===== config.mk =====
export PLATFORM = asap7
export DESIGN_NAME = ring_osc_meter
export DESIGN_NICKNAME = d
export VERILOG_FILES = /design/src/rtl/ring_osc_meter.sv
export SDC_FILE = /design/constraint.sdc
export NUM_CORES = 1
export LEC_CHECK = 0
export ABC_AREA = 1
export BUFFER_PORTS_ARGS = -buffer_cell BUFx2_ASAP7_75t_R
export CORE_ASPECT_RATIO = 1.75
export CORE_UTILIZATION = 35
export CORNER = WC
export DETAILED_ROUTE_END_ITERATION = 16
export GPL_TIMING_DRIVEN = 0
export PLACE_DENSITY_LB_ADDON = 0.12
export RECOVER_POWER = 25
export SLEW_MARGIN = 40
export SYNTH_ARGS = -nofsm -noshare
export SYNTH_HDL_FRONTEND = slang
export SYNTH_SLANG_ARGS = --single-unit
export TNS_END_PERCENT = 20

===== constraint.sdc =====
# times in ps, capacitances in fF
create_clock -name clk -period 1040 [get_ports clk]
set_clock_uncertainty 15 [all_clocks]
set_input_delay 0 -clock clk [delete_from_list [all_inputs] [get_ports clk]]
set_output_delay 0 -clock clk [all_outputs]
set_load 3 [all_outputs]

===== src/rtl/ring_osc_meter.sv =====
// Ring oscillator frequency meter: synchronizes osc_in, counts its rising edges
// over a GATE_CYCLES-long window and reports the saturating count with a valid strobe.
module ring_osc_meter #(
    parameter int GATE_CYCLES = 1024,
    parameter int CNT_W       = 16,
    parameter int SYNC_STAGES = 2
) (
    input  logic             clk,
    input  logic             rst,
    input  logic             osc_in,
    input  logic             start,
    input  logic             continuous,
    output logic [CNT_W-1:0] count,
    output logic             valid,
    output logic             busy,
    output logic             overflow
);
    localparam int GW = $clog2(GATE_CYCLES);
    localparam logic [GW-1:0]    GATE_LAST = GW'(GATE_CYCLES - 1);
    localparam logic [CNT_W-1:0] CNT_MAX   = '1;

    typedef enum logic [1:0] {IDLE = 2'd0, GATE = 2'd1, DONE = 2'd2} state_t;

    state_t                 state_q, state_d;
    logic [SYNC_STAGES-1:0] sync_q, sync_d;
    logic                   hist_q, hist_d;
    logic [GW-1:0]          gate_cnt_q, gate_cnt_d;
    logic [CNT_W-1:0]       edge_cnt_q, edge_cnt_d;
    logic                   sat_q, sat_d;
    logic [CNT_W-1:0]       count_q, count_d;
    logic                   valid_q, valid_d;
    logic                   busy_q, busy_d;
    logic                   overflow_q, overflow_d;
    logic                   osc_edge;
    logic                   arm;

    always_comb begin
        sync_d     = {sync_q[SYNC_STAGES-2:0], osc_in};
        hist_d     = sync_q[SYNC_STAGES-1];
        osc_edge   = sync_q[SYNC_STAGES-1] & ~hist_q;
        state_d    = state_q;
        gate_cnt_d = gate_cnt_q;
        edge_cnt_d = edge_cnt_q;
        sat_d      = sat_q;
        count_d    = count_q;
        valid_d    = 1'b0;
        busy_d     = busy_q;
        overflow_d = overflow_q;
        arm        = 1'b0;

        case (state_q)
            IDLE: arm = start | continuous;
            GATE: begin
                gate_cnt_d = gate_cnt_q + GW'(1);
                if (osc_edge) begin
                    if (edge_cnt_q == CNT_MAX) sat_d = 1'b1;
                    else                       edge_cnt_d = edge_cnt_q + CNT_W'(1);
                end
                // The final-cycle edge is folded into the published result here.
                if (gate_cnt_q == GATE_LAST) begin
                    state_d    = DONE;
                    valid_d    = 1'b1;
                    count_d    = edge_cnt_d;
                    overflow_d = sat_d;
                end
            end
            DONE: begin
                arm = continuous;
                if (!continuous) begin
                    state_d = IDLE;
                    busy_d  = 1'b0;
                end
            end
            default: begin
                state_d = IDLE;
                busy_d  = 1'b0;
            end
        endcase

        if (arm) begin
            state_d    = GATE;
            busy_d     = 1'b1;
            gate_cnt_d = '0;
            edge_cnt_d = '0;
            sat_d      = 1'b0;
        end
    end

    always_ff @(posedge clk or posedge rst) begin
        if (rst) begin
            state_q    <= IDLE;
            sync_q     <= '0;
            hist_q     <= 1'b0;
            gate_cnt_q <= '0;
            edge_cnt_q <= '0;
            sat_q      <= 1'b0;
            count_q    <= '0;
            valid_q    <= 1'b0;
            busy_q     <= 1'b0;
            overflow_q <= 1'b0;
        end else begin
            state_q    <= state_d;
            sync_q     <= sync_d;
            hist_q     <= hist_d;
            gate_cnt_q <= gate_cnt_d;
            edge_cnt_q <= edge_cnt_d;
            sat_q      <= sat_d;
            count_q    <= count_d;
            valid_q    <= valid_d;
            busy_q     <= busy_d;
            overflow_q <= overflow_d;
        end
    end

    assign count    = count_q;
    assign valid    = valid_q;
    assign busy     = busy_q;
    assign overflow = overflow_q;
endmodule


==> results by group, run 1 <==
Place
  • Placed inst area: 49.6 um^2
  • I/O Buffers: 23
  • HPWL after DPL: 605 um
  • Placer congestion estimate: around 0.52

Job
  • Max-cap violations: 0

Pwr
  • Power Density: between 2000 and 3000 nW/um^2
  • Sw Pwr: 0.0000517 W
  • Internal: 0.0000802 W
  • Clock group share of total power: between 20% and 30%
  • Sequential Power Share: 44.9%
  • Comb pwr share: 35.1%
  • Switching Fraction: 39.1%
  • Maximum vdd drop: 750 uV
  • Leakage: 496 nW

Final layout
  • Proportion of layout cells with a drive suffix above 1: 20.6%
  • Fin nets: 398
  • Area of the multi-input gates: 19.6 um^2
  • Fin area: 50.9 um^2
  • Core Util, Final: 43.1%
  • # fillers: 652
  • Storage cell area: 19.3 um^2
  • N_diodes: 0
  • Area grow syn2layout: 20.9%

STA
  • Final hold vios: 0
  • Fin crit period: 495 ps
  • RSZ-0062 raised after global routing: false
  • Worst-Margin Slew: ~160 ps
  • Max-slew headroom: 51.0%
  • Maximum clock rate: 2020 MHz
  • Setup violators final: 0
  • Final slew viol count: 0
  • Setup TNS: 0 ps
  • Tcrit/Tclk final: 47.6%

Synth
  • YS warnings: 1
  • Synth top area share: 45.9%
  • Most used DFF post-synth: DFFASRHQNx1
  • Synth top cells by count: 51 x DFFASRHQNx1, 49 x INVx1, 41 x NOR2x1, 33 x NAND2x1, 27 x OAI21x1
  • Syn Area/Cell: around 0.14 um^2
  • Area leader, netlist: DFFASRHQNx1
  • Synth Instances: 300
  • Yosys reg bits: 51
  • Netlist cell types: 27
  • Register area share after synthesis: 45.9%
  • Top-count cell post-synth: DFFASRHQNx1
  • Async SR Flop Fraction: 100%
  • Synth top area cells: DFFASRHQNx1 46%, NOR2x1 8.5%, OAI21x1 7.5%
  • Synthesized cell area: 42.1 um^2

Clocking
  • Root Driver: BUFx4
  • Post-CTS Resized: 0
  • CTS max path bufs: 2
  • Clk Latency, worst-skew pair: 84 ps
  • Worst-path clk slew: about 40 ps
  • CTS buffer count: 5
  • Htree depth: 2
  • Buffer count from post-CTS setup fixing: 0
  • CTS sink cnt: 51
  • CTS tree: built
  • # hold bufs at CTS: 11

Detailed routing
  • Initial DRC count: a little over 50
  • DRC Markers: 0
  • Vias: 2698
  • DR WL/cell: 1.59 um
  • Vias per cell: 5.41
  • Overall routed net length: 793 um
  • TritonRoute pass-1 iters: 3
  • Post-route ant nets: 0

Critical path
  • Worst path most repeated cell: AOI21x1
  • Crit path max-delay family: simple AND/OR/NAND/NOR gates
  • Critical path's slowest cell: DFFASRHQNx1
  • Critical path peak fanout: 10
  • Worst EP required: 1080 ps
  • CP Class: reg -> reg
  • Crit-path max cell delay: 113 ps
  • Crit path cell chain: AOI21x1 > BUFx2 > NOR2x1 > NOR2x2 > INVx2 > NAND2x1 > AOI21x1
  • Worst EP arrival: around 530 ps
  • CP endpoint kind: flip-flop
  • Buffers & Inverters on Critical Path: 2
  • Worst setup SP type: flip-flop
  • Crit path from: state_q[1]$_DFFE_PP0P_
  • R2r startpoint: state_q[1]$_DFFE_PP0P_

Global route
  • Largest net degree at the start of global routing: 23
  • Overflow after GRT: 0
  • M4 usage: ~1.1%
  • Grt peak-use layer: M3
  • M2 Track Usage GR: 11.7%
  • GR Layer Usage M3: 14.5%
  • Vias in the first global route: between 2000 and 3000
  • GRT Resource Usage Total: between 6 and 7%
  • Global-route wire length before repair: between 1000 and 1500 um

Floorplan
  • Core ar.: 118 um^2
  • Starting Density: between 30 and 40%
  • I/O pin count: 24
  • Die W: approximately 10 um
  • Die ar.: approximately 170 um^2
  • Row count: 53
  • Die Span Y: 16.5 um

Worst hold path
  • Hold Crit Class: in -> reg
  • Critical hold path startpoint: start

Outcome
  • Status: finished, final reports clean
-- cells by family (layout without fill, tap and decap cells) --
group	after synthesis	in the layout	share of synthesized area (%)
compound gates	63	63	17.2
simple gates	120	120	27.4
other cells	1	51	0.104
xor+xnor	5	5	1.90
buf+inv	60	103	7.47
flops	51	51	45.9
-- power by group through the flow --
stage | clock, W | sequential, W | combinational [W]
2_1_floorplan | 0 | 0.0000591 | 0.0000417
3_3_place_gp | 0 | 0.0000605 | 0.0000458
3_5_place_dp | 0 | 0.0000605 | 0.0000466
4_1_cts | 0.0000274 | 0.0000594 | 0.0000473
5_1_grt | 0.0000286 | 0.0000603 | 0.0000498
6_report | 0.0000265 | 0.0000594 | 0.0000465
-- through the flow --
stage / instances / hold WS, ps / worst slack [ps] / power, W
floorplan: 350 / -33.9 / 618 / 0.000101
detailed placement: 481 / -7.85 / 565 / 0.000107
global route: 499 / 23.3 / 519 / 0.000139
global placement: 479 / -7.94 / 572 / 0.000106
finish: 499 / 21.4 / 545 / 0.000132
CTS: 499 / 6.47 / 536 / 0.000134
-- final timing paths --
kind                                        endpoint  slack (ps)  depth (start not counted)
min in group asynchronous        sync_q[0]$_DFF_PP0_          31                          6
hold reg to reg                  sync_q[1]$_DFF_PP0_          52                          1
setup reg to reg           gate_cnt_q[5]$_DFFE_PP0P_         545                          7
hold / removal                     sat_q$_DFFE_PP0P_          21                          5
setup / recovery           gate_cnt_q[5]$_DFFE_PP0P_         545                          7
max in group asynchronous      count[12]$_DFFE_PP0P_         914                          6
-- routing by layer --
layer / wire (um) / up-vias
M4: 22 / 22
M1: - / 1066
M2: 280 / 1543
M5: 28 / 0
M3: 460 / 67
M6: 0 / 0
M7: 0 / -
-- registers in the layout (all words and copies together) (netlist names) --
name        count
valid           1
busy            1
hist_q          1
sat_q           1
sync_q          2
gate_cnt_q     10
count          16
state_q         2
overflow        1
edge_cnt_q     16
-- cells in the final DEF (no fill, tap or decap) --
| cell type | count |
|---|---|
| INVx3 | 1 |
| TIEHIx1 | 51 |
| AND3x2 | 1 |
| BUFx8 | 1 |
| BUFx4 | 5 |
| NAND3x1 | 4 |
| NAND2x1 | 33 |
| BUFx3 | 1 |
| INVx1 | 49 |
| OAI22x1 | 5 |
| OR2x2 | 3 |
| OR3x1 | 6 |
| DFFASRHQNx1 | 51 |
| AO21x1 | 10 |
| AOI211x1 | 1 |
| OAI21x1 | 27 |
| NOR2x2 | 3 |
| BUFx2 | 40 |
| NOR3x1 | 1 |
| XNOR2x2 | 1 |
| AOI21x1 | 20 |
| AND3x1 | 13 |
| BUFx6f | 3 |
| AND2x2 | 9 |
| BUFx10 | 1 |
| NAND2x2 | 5 |
| XOR2x2 | 4 |
| INVx2 | 2 |
| NOR2x1 | 41 |
| NOR3x2 | 1 |
-- cell type report --
| cell class | count | share of cell area [%] |
|---|---|---|
| Buffer | 8 | 1.60 |
| Clock buffer | 7 | 1.75 |
| Inverter | 52 | 4.58 |
| Multi-Input combinational cell | 188 | 38.5 |
| Sequential cell | 51 | 38.0 |
| Tap cell | 106 | 6.07 |
| Tie cell | 51 | 4.38 |
| Timing Repair Buffer | 36 | 5.15 |
-- worst min-delay path: cells and delay by family --
| family | cells | cell delay [ps] |
|---|---|---|
| AND/OR/NAND/NOR | 1 | 57 |
| buffers and inverters | 2 | 46 |
| AO/OA/AOI/OAI | 2 | 43 |
Note: power is estimated with default switching activity, not from simulation.
==> run 2: changes to the inputs <==
==> constraint.sdc (replaced) <==
# times in ps, capacitances in fF
create_clock -name clk -period 448 [get_ports clk]
set_clock_uncertainty 15 [all_clocks]
set_input_delay 0 -clock clk [delete_from_list [all_inputs] [get_ports clk]]
set_output_delay 0 -clock clk [all_outputs]
set_load 3 [all_outputs]
==> results by group, run 2 (synthesized netlist as in run 1, its figures left out) <==
Outcome
  • Status: finished, final reports clean

STA
  • Setup violators final: 0 (unchanged)
  • Fin crit period: 432 ps (-63.3 ps)
  • Final slew viol count: 0 (unchanged)
  • Tcrit/Tclk final: 96.3% (+49 points)
  • Final hold vios: 0 (unchanged)
  • Maximum clock rate: 2320 MHz (+15%)
  • Worst-Margin Slew: 157 ps (+0.557 ps)
  • Max-slew headroom: 50.8% (-0.17 points)

Critical path
  • Worst EP required: 485 ps (-595 ps)
  • FF-to-FF path depth: 7 (unchanged)
  • Worst EP arrival: 469 ps (-66 ps)
  • CP Class: reg -> reg
  • CP endpoint kind: flip-flop
  • Worst setup SP type: flip-flop
  • Critical path peak fanout: 6 (-4)

Clocking
  • CTS sink cnt: 51 (unchanged)
  • Htree depth: 2 (unchanged)
  • CTS max path bufs: 2 (unchanged)
  • Worst-path clk slew: 42 ps (about the same)
  • Root Driver: BUFx4
  • Clk Latency, worst-skew pair: 84 ps (about the same)
  • CTS buffer count: 5 (unchanged)
  • CTS tree: built

Final layout
  • # fillers: 663 (+1.7%)
  • Fin area: 52.7 um^2 (+3.5%)
  • Proportion of layout cells with a drive suffix above 1: 25.1% (+4.5 points)
  • Finished Layout Cells: 520 (+4.2%)
  • Commonest non-fill, non-tap cell in the layout: BUFx2
  • Commonest non-fill, non-tap cells in the layout: 60 x BUFx2, 51 x DFFASRHQNx1, 51 x TIEHIx1, 49 x INVx1, 40 x NOR2x1
  • Fin nets: 419 (+5.3%)
  • N_diodes: 0 (unchanged)
  • Area grow syn2layout: 25.1%

Detailed routing
  • DRC Markers: 0 (unchanged)
  • Post-route ant nets: 0 (unchanged)
  • Overall routed net length: 806 um (+1.6%)
  • Vias per cell: 5.37 (-0.73%)
  • M4 WL: 27 um (+23%)
  • DR WL/cell: 1.55 um (-2.5%)
  • TritonRoute pass-1 iters: 4 (+1)
  • Vias: 2791 (+3.4%)
  • M3 wire len: 462 um (+0.43%)
  • M2 wire length: 287 um (+2.5%)
  • Top layer reached by signal wires: M5
  • Initial DRC count: 43 (-16%)

Place
  • Placed inst area: 49.6 um^2 (unchanged)
  • Placer congestion estimate: 0.524 (unchanged)
  • Placed insts: 481 (unchanged)
  • I/O Buffers: 23 (unchanged)
  • HPWL after DPL: 605 um (unchanged)

Global route
  • Global-route wire length before repair: 1310 um (+0.15%)
  • Vias in the first global route: 2677 (+0.53%)
  • GRT Resource Usage Total: 6.16% (+0.0083 points)
  • Largest net degree at the start of global routing: 23 (unchanged)
  • Overflow after GRT: 0 (unchanged)

Floorplan
  • Die ar.: 170 um^2 (unchanged)
  • Row count: 53 (unchanged)
  • Starting Density: 35.6% (unchanged)
  • I/O pin count: 24 (unchanged)
  • Die Span Y: 16.5 um (unchanged)
  • Die W: 10.3 um (unchanged)
  • Core ar.: 118 um^2 (unchanged)

Pwr
  • Leakage: 527 nW (+6.2%)
  • Power Density: 6170 nW/um^2 (+140%)
  • Maximum vdd drop: 1860 uV (+150%)

Job
  • Max-cap violations: 0 (unchanged)

Worst hold path
  • Hold Crit Class: in -> reg
  • WHS Path Cells: 4 (-1)
run 2: cell count changes in the layout (fill, tap and decap cells not counted), sizes merged:
cell,previous run,this run
BUF,51,72
run 2: per-layer routing:
layer	track usage, %	up-vias
M4	1.12	23
M2	11.9	1589
M3	14.4	72
M7	0	-
M6	0	0
M5	2.26	0
M1	-	1107
run 2: layout make-up:
cell class,count,area [um^2],area share (%)
tap,106,3.09,5.86
buffer,8,0.816,1.55
inverter,52,2.33,4.42
sequential,51,19.3,36.7
tie,51,2.23,4.23
clock buffer,7,0.889,1.69
multi-input combinational,188,19.8,37.6
timing repair buffer,57,4.23,8.02
run 2: metrics by stage:
step                      setup WS, ps  utilization (%)  setup TNS (ps)  power [W]  hold slack, ps
after floorplan                   25.5                -               0   0.000234           -33.9
after global placement           -20.3             41.5           -57.4   0.000246           -7.94
after detailed placement         -26.7             42.0           -84.6   0.000248           -7.85
after CTS                        -8.62             43.6           -16.4   0.000313            1.11
after global routing            -0.377             44.6          -0.377   0.000340            3.06
final                             16.4             44.6               0   0.000325            2.36
run 2: final timing paths:
check | start | end | slack (ps)
min in group asynchronous | rst | sync_q[0]$_DFF_PP0_ | 32
worst max register to register | edge_cnt_q[6]$_DFFE_PP0P_ | edge_cnt_q[3]$_DFFE_PP0P_ | 16
worst max-delay path | edge_cnt_q[6]$_DFFE_PP0P_ | edge_cnt_q[3]$_DFFE_PP0P_ | 16
worst min-delay path | start | busy$_DFFE_PP0P_ | 2
max in group asynchronous | rst | count[13]$_DFFE_PP0P_ | 322
worst min register to register | sync_q[0]$_DFF_PP0_ | sync_q[1]$_DFF_PP0_ | 52
run 2: power by group:
| group | internal (W) | leakage (nW) | switching (W) |
|---|---|---|---|
| Clock | 0.0000291 | 15.8 | 0.0000329 |
| Sequential | 0.000110 | 105 | 0.0000241 |
| Combinational | 0.0000598 | 406 | 0.0000685 |
| Total | 0.000199 | 527 | 0.000126 |
run 2: critical path: stages, from the launching register on:
cell         delay, ps
DFFASRHQNx1        113
NOR2x2              44
NAND2x2             37
NOR2x1              33
NAND2x2             51
NAND2x2             32
XOR2x2              52
OAI21x1             19
run 2: what timing repair did:
action | CTS | global route
endpoints found under the setup margin | 14 | 23
setup buffers | 2 | 19
resized for setup | 1 | 1
pin swaps | 2 | 8
gates cloned | 0 | 0
endpoints found under the hold margin | 53 | 0
hold buffers | 11 | 0
==> run 3: changes to the inputs <==
--- a/config.mk
+++ b/config.mk
@@ -12,6 +12,7 @@
 export CORNER = WC
 export DETAILED_ROUTE_END_ITERATION = 16
 export GPL_TIMING_DRIVEN = 0
+export MAX_ROUTING_LAYER = M5
 export PLACE_DENSITY_LB_ADDON = 0.12
 export RECOVER_POWER = 25
 export SLEW_MARGIN = 40
==> results by group, run 3 (synthesized netlist as in run 1, its figures left out) <==
STA
  • Hold slack final: 3.39 ps (+1.02 ps)
  • Fin crit period: 431 ps (-0.413 ps)
  • Final hold vios: 0 (unchanged)
  • Setup TNS: 0 ps (unchanged)
  • Worst-Margin Slew: 158 ps (+0.726 ps)
  • Max-slew headroom: 50.6% (-0.23 points)
  • Setup violators final: 0 (unchanged)
  • Maximum clock rate: 2320 MHz (about the same)
  • Tcrit/Tclk final: 96.3% (about the same)
  • Final slew viol count: 0 (unchanged)

Critical path
  • Worst EP arrival: 468 ps (about the same)
  • FF-to-FF path depth: 7 (unchanged)
  • CP endpoint kind: flip-flop
  • Worst path most repeated cell: NAND2x2
  • CP Capture Point: edge_cnt_q[3]$_DFFE_PP0P_
  • CP Class: reg -> reg
  • Worst setup SP type: flip-flop
  • Crit-path max cell delay: 113 ps (about the same)
  • Crit path cell chain: NOR2x2 > NAND2x2 > NOR2x1 > NAND2x2 > NAND2x2 > XOR2x2 > OAI21x1
  • Worst EP required: 485 ps (about the same)
  • Critical path depth in cells: 7 (unchanged)
  • Critical path's slowest cell: DFFASRHQNx1
  • Crit path from: edge_cnt_q[6]$_DFFE_PP0P_
  • Crit path max-delay family: simple AND/OR/NAND/NOR gates
  • Worst R2R Setup Slack: 17 ps (about the same)
  • R2r endpoint: edge_cnt_q[3]$_DFFE_PP0P_
  • Critical path peak fanout: 6 (unchanged)
  • Buffers & Inverters on Critical Path: 0 (unchanged)
  • R2r startpoint: edge_cnt_q[6]$_DFFE_PP0P_

Floorplan
  • Row count: 53 (unchanged)
  • Die ar.: 170 um^2 (unchanged)
  • Die Span Y: 16.5 um (unchanged)
  • Starting Density: 35.6% (unchanged)
  • Die W: 10.3 um (unchanged)
  • Core ar.: 118 um^2 (unchanged)
  • I/O pin count: 24 (unchanged)

Global route
  • Largest net degree at the start of global routing: 23 (unchanged)
  • Global-route wire length before repair: 1310 um (+0.23%)
  • Overflow after GRT: 0 (unchanged)
  • Vias in the first global route: 2662 (-0.56%)
  • GRT Resource Usage Total: 8.03% (+1.9 points)

Pwr
  • Leakage: 527 nW (unchanged)
  • Power Density: 6170 nW/um^2 (about the same)
  • Maximum vdd drop: 1860 uV (-0.10%)

Clocking
  • CTS tree: built
  • Root Driver: BUFx4
  • CTS buffer count: 5 (unchanged)
  • CTS max path bufs: 2 (unchanged)
  • Htree depth: 2 (unchanged)
  • Clk Latency, worst-skew pair: 84 ps (about the same)
  • Worst-path clk slew: 42 ps (about the same)
  • CTS sink cnt: 51 (unchanged)

Final layout
  • Fin area: 52.7 um^2 (unchanged)
  • Area grow syn2layout: 25.1% (unchanged)
  • # fillers: 663 (unchanged)
  • Commonest non-fill, non-tap cells in the layout: 60 x BUFx2, 51 x DFFASRHQNx1, 51 x TIEHIx1, 49 x INVx1, 40 x NOR2x1
  • N_diodes: 0 (unchanged)
  • Fin nets: 419 (unchanged)
  • Proportion of layout cells with a drive suffix above 1: 25.1% (unchanged)
  • Commonest non-fill, non-tap cell in the layout: BUFx2

Detailed routing
  • Initial DRC count: 52 (+21%)
  • DRC Markers: 0 (unchanged)
  • Post-route ant nets: 0 (unchanged)
  • Vias: 2795 (+0.14%)
  • Overall routed net length: 807 um (+0.12%)
  • DR WL/cell: 1.55 um (+0.12%)
  • Vias per cell: 5.38 (+0.14%)
  • TritonRoute pass-1 iters: 4 (unchanged)

Place
  • Placed inst area: 49.6 um^2 (unchanged)
  • Placer congestion estimate: 0.560 (+7.0%)
  • I/O Buffers: 23 (unchanged)
  • HPWL after DPL: 605 um (unchanged)

Worst hold path
  • Hold Crit Class: in -> reg

Outcome
  • Status: finished, final reports clean

Job
  • Max-cap violations: 0 (unchanged)
==> run 3: cell counts in the layout (fill, tap and decap cells not counted) <==
Identical to the previous run, type by type.
==> run 3: what timing repair did <==
| action | CTS | global route |
|---|---|---|
| endpoints found under the setup margin | 14 | 23 |
| pin swaps | 2 | 8 |
| hold endpoints to repair | 53 | 0 |
| hold buffers | 11 | 0 |
| setup buffers | 2 | 19 |
| resized for setup | 1 | 1 |
==> run 3: area by class of cell <==
| class | instances | area (um^2) | share of cell area, % |
|---|---|---|---|
| Multi-Input combinational cell | 188 | 19.8 | 37.6 |
| Timing Repair Buffer | 57 | 4.23 | 8.02 |
| Buffer | 8 | 0.816 | 1.55 |
| Tie cell | 51 | 2.23 | 4.23 |
| Clock buffer | 7 | 0.889 | 1.69 |
| Sequential cell | 51 | 19.3 | 36.7 |
| Tap cell | 106 | 3.09 | 5.86 |
| Inverter | 52 | 2.33 | 4.42 |
==> run 3: worst min path at each step <==
stage,to,from,cells past startpoint
after CTS,state_q[0]$_DFFE_PP0P_,start,4
after floorplan,sync_q[0]$_DFF_PP0_,osc_in,0
final,busy$_DFFE_PP0P_,start,4
after global placement,sync_q[0]$_DFF_PP0_,osc_in,1
after detailed placement,sync_q[0]$_DFF_PP0_,osc_in,1
after global routing,busy$_DFFE_PP0P_,start,4
==> run 3: worst min-delay path, cell delays in order <==
cell     delay, ps
BUFx2           24
AOI21x1         16
NOR2x1          47
AO21x1          43
==> run 3: per-layer routing <==
metal | global-route usage, % | vias up | routed length, um
M7 | - | - | 0
M6 | - | 0 | 0
M5 | 2.19 | 0 | 28
M4 | 1.03 | 23 | 25
M3 | 14.5 | 70 | 465
M2 | 12.0 | 1595 | 288
M1 | - | 1107 | -
==> run 3: stage by stage <==
| stage | worst slack (ps) | instances | utilization (%) | total power (W) |
|---|---|---|---|---|
| CTS | -8.67 | 501 | 43.6 | 0.000313 |
| detailed placement | -26.7 | 481 | 42.0 | 0.000248 |
| global placement | -20.4 | 479 | 41.5 | 0.000246 |
| floorplan | 25.5 | 350 | - | 0.000234 |
| global route | -0.377 | 520 | 44.6 | 0.000340 |
| finish | 16.8 | 520 | 44.6 | 0.000325 |
==> run 3: report_power, final <==
group          switching (W)  internal (W)   total, W
registers          0.0000241      0.000110   0.000134
logic              0.0000686     0.0000598   0.000129
clock network      0.0000328     0.0000291  0.0000619
total               0.000126      0.000199   0.000325
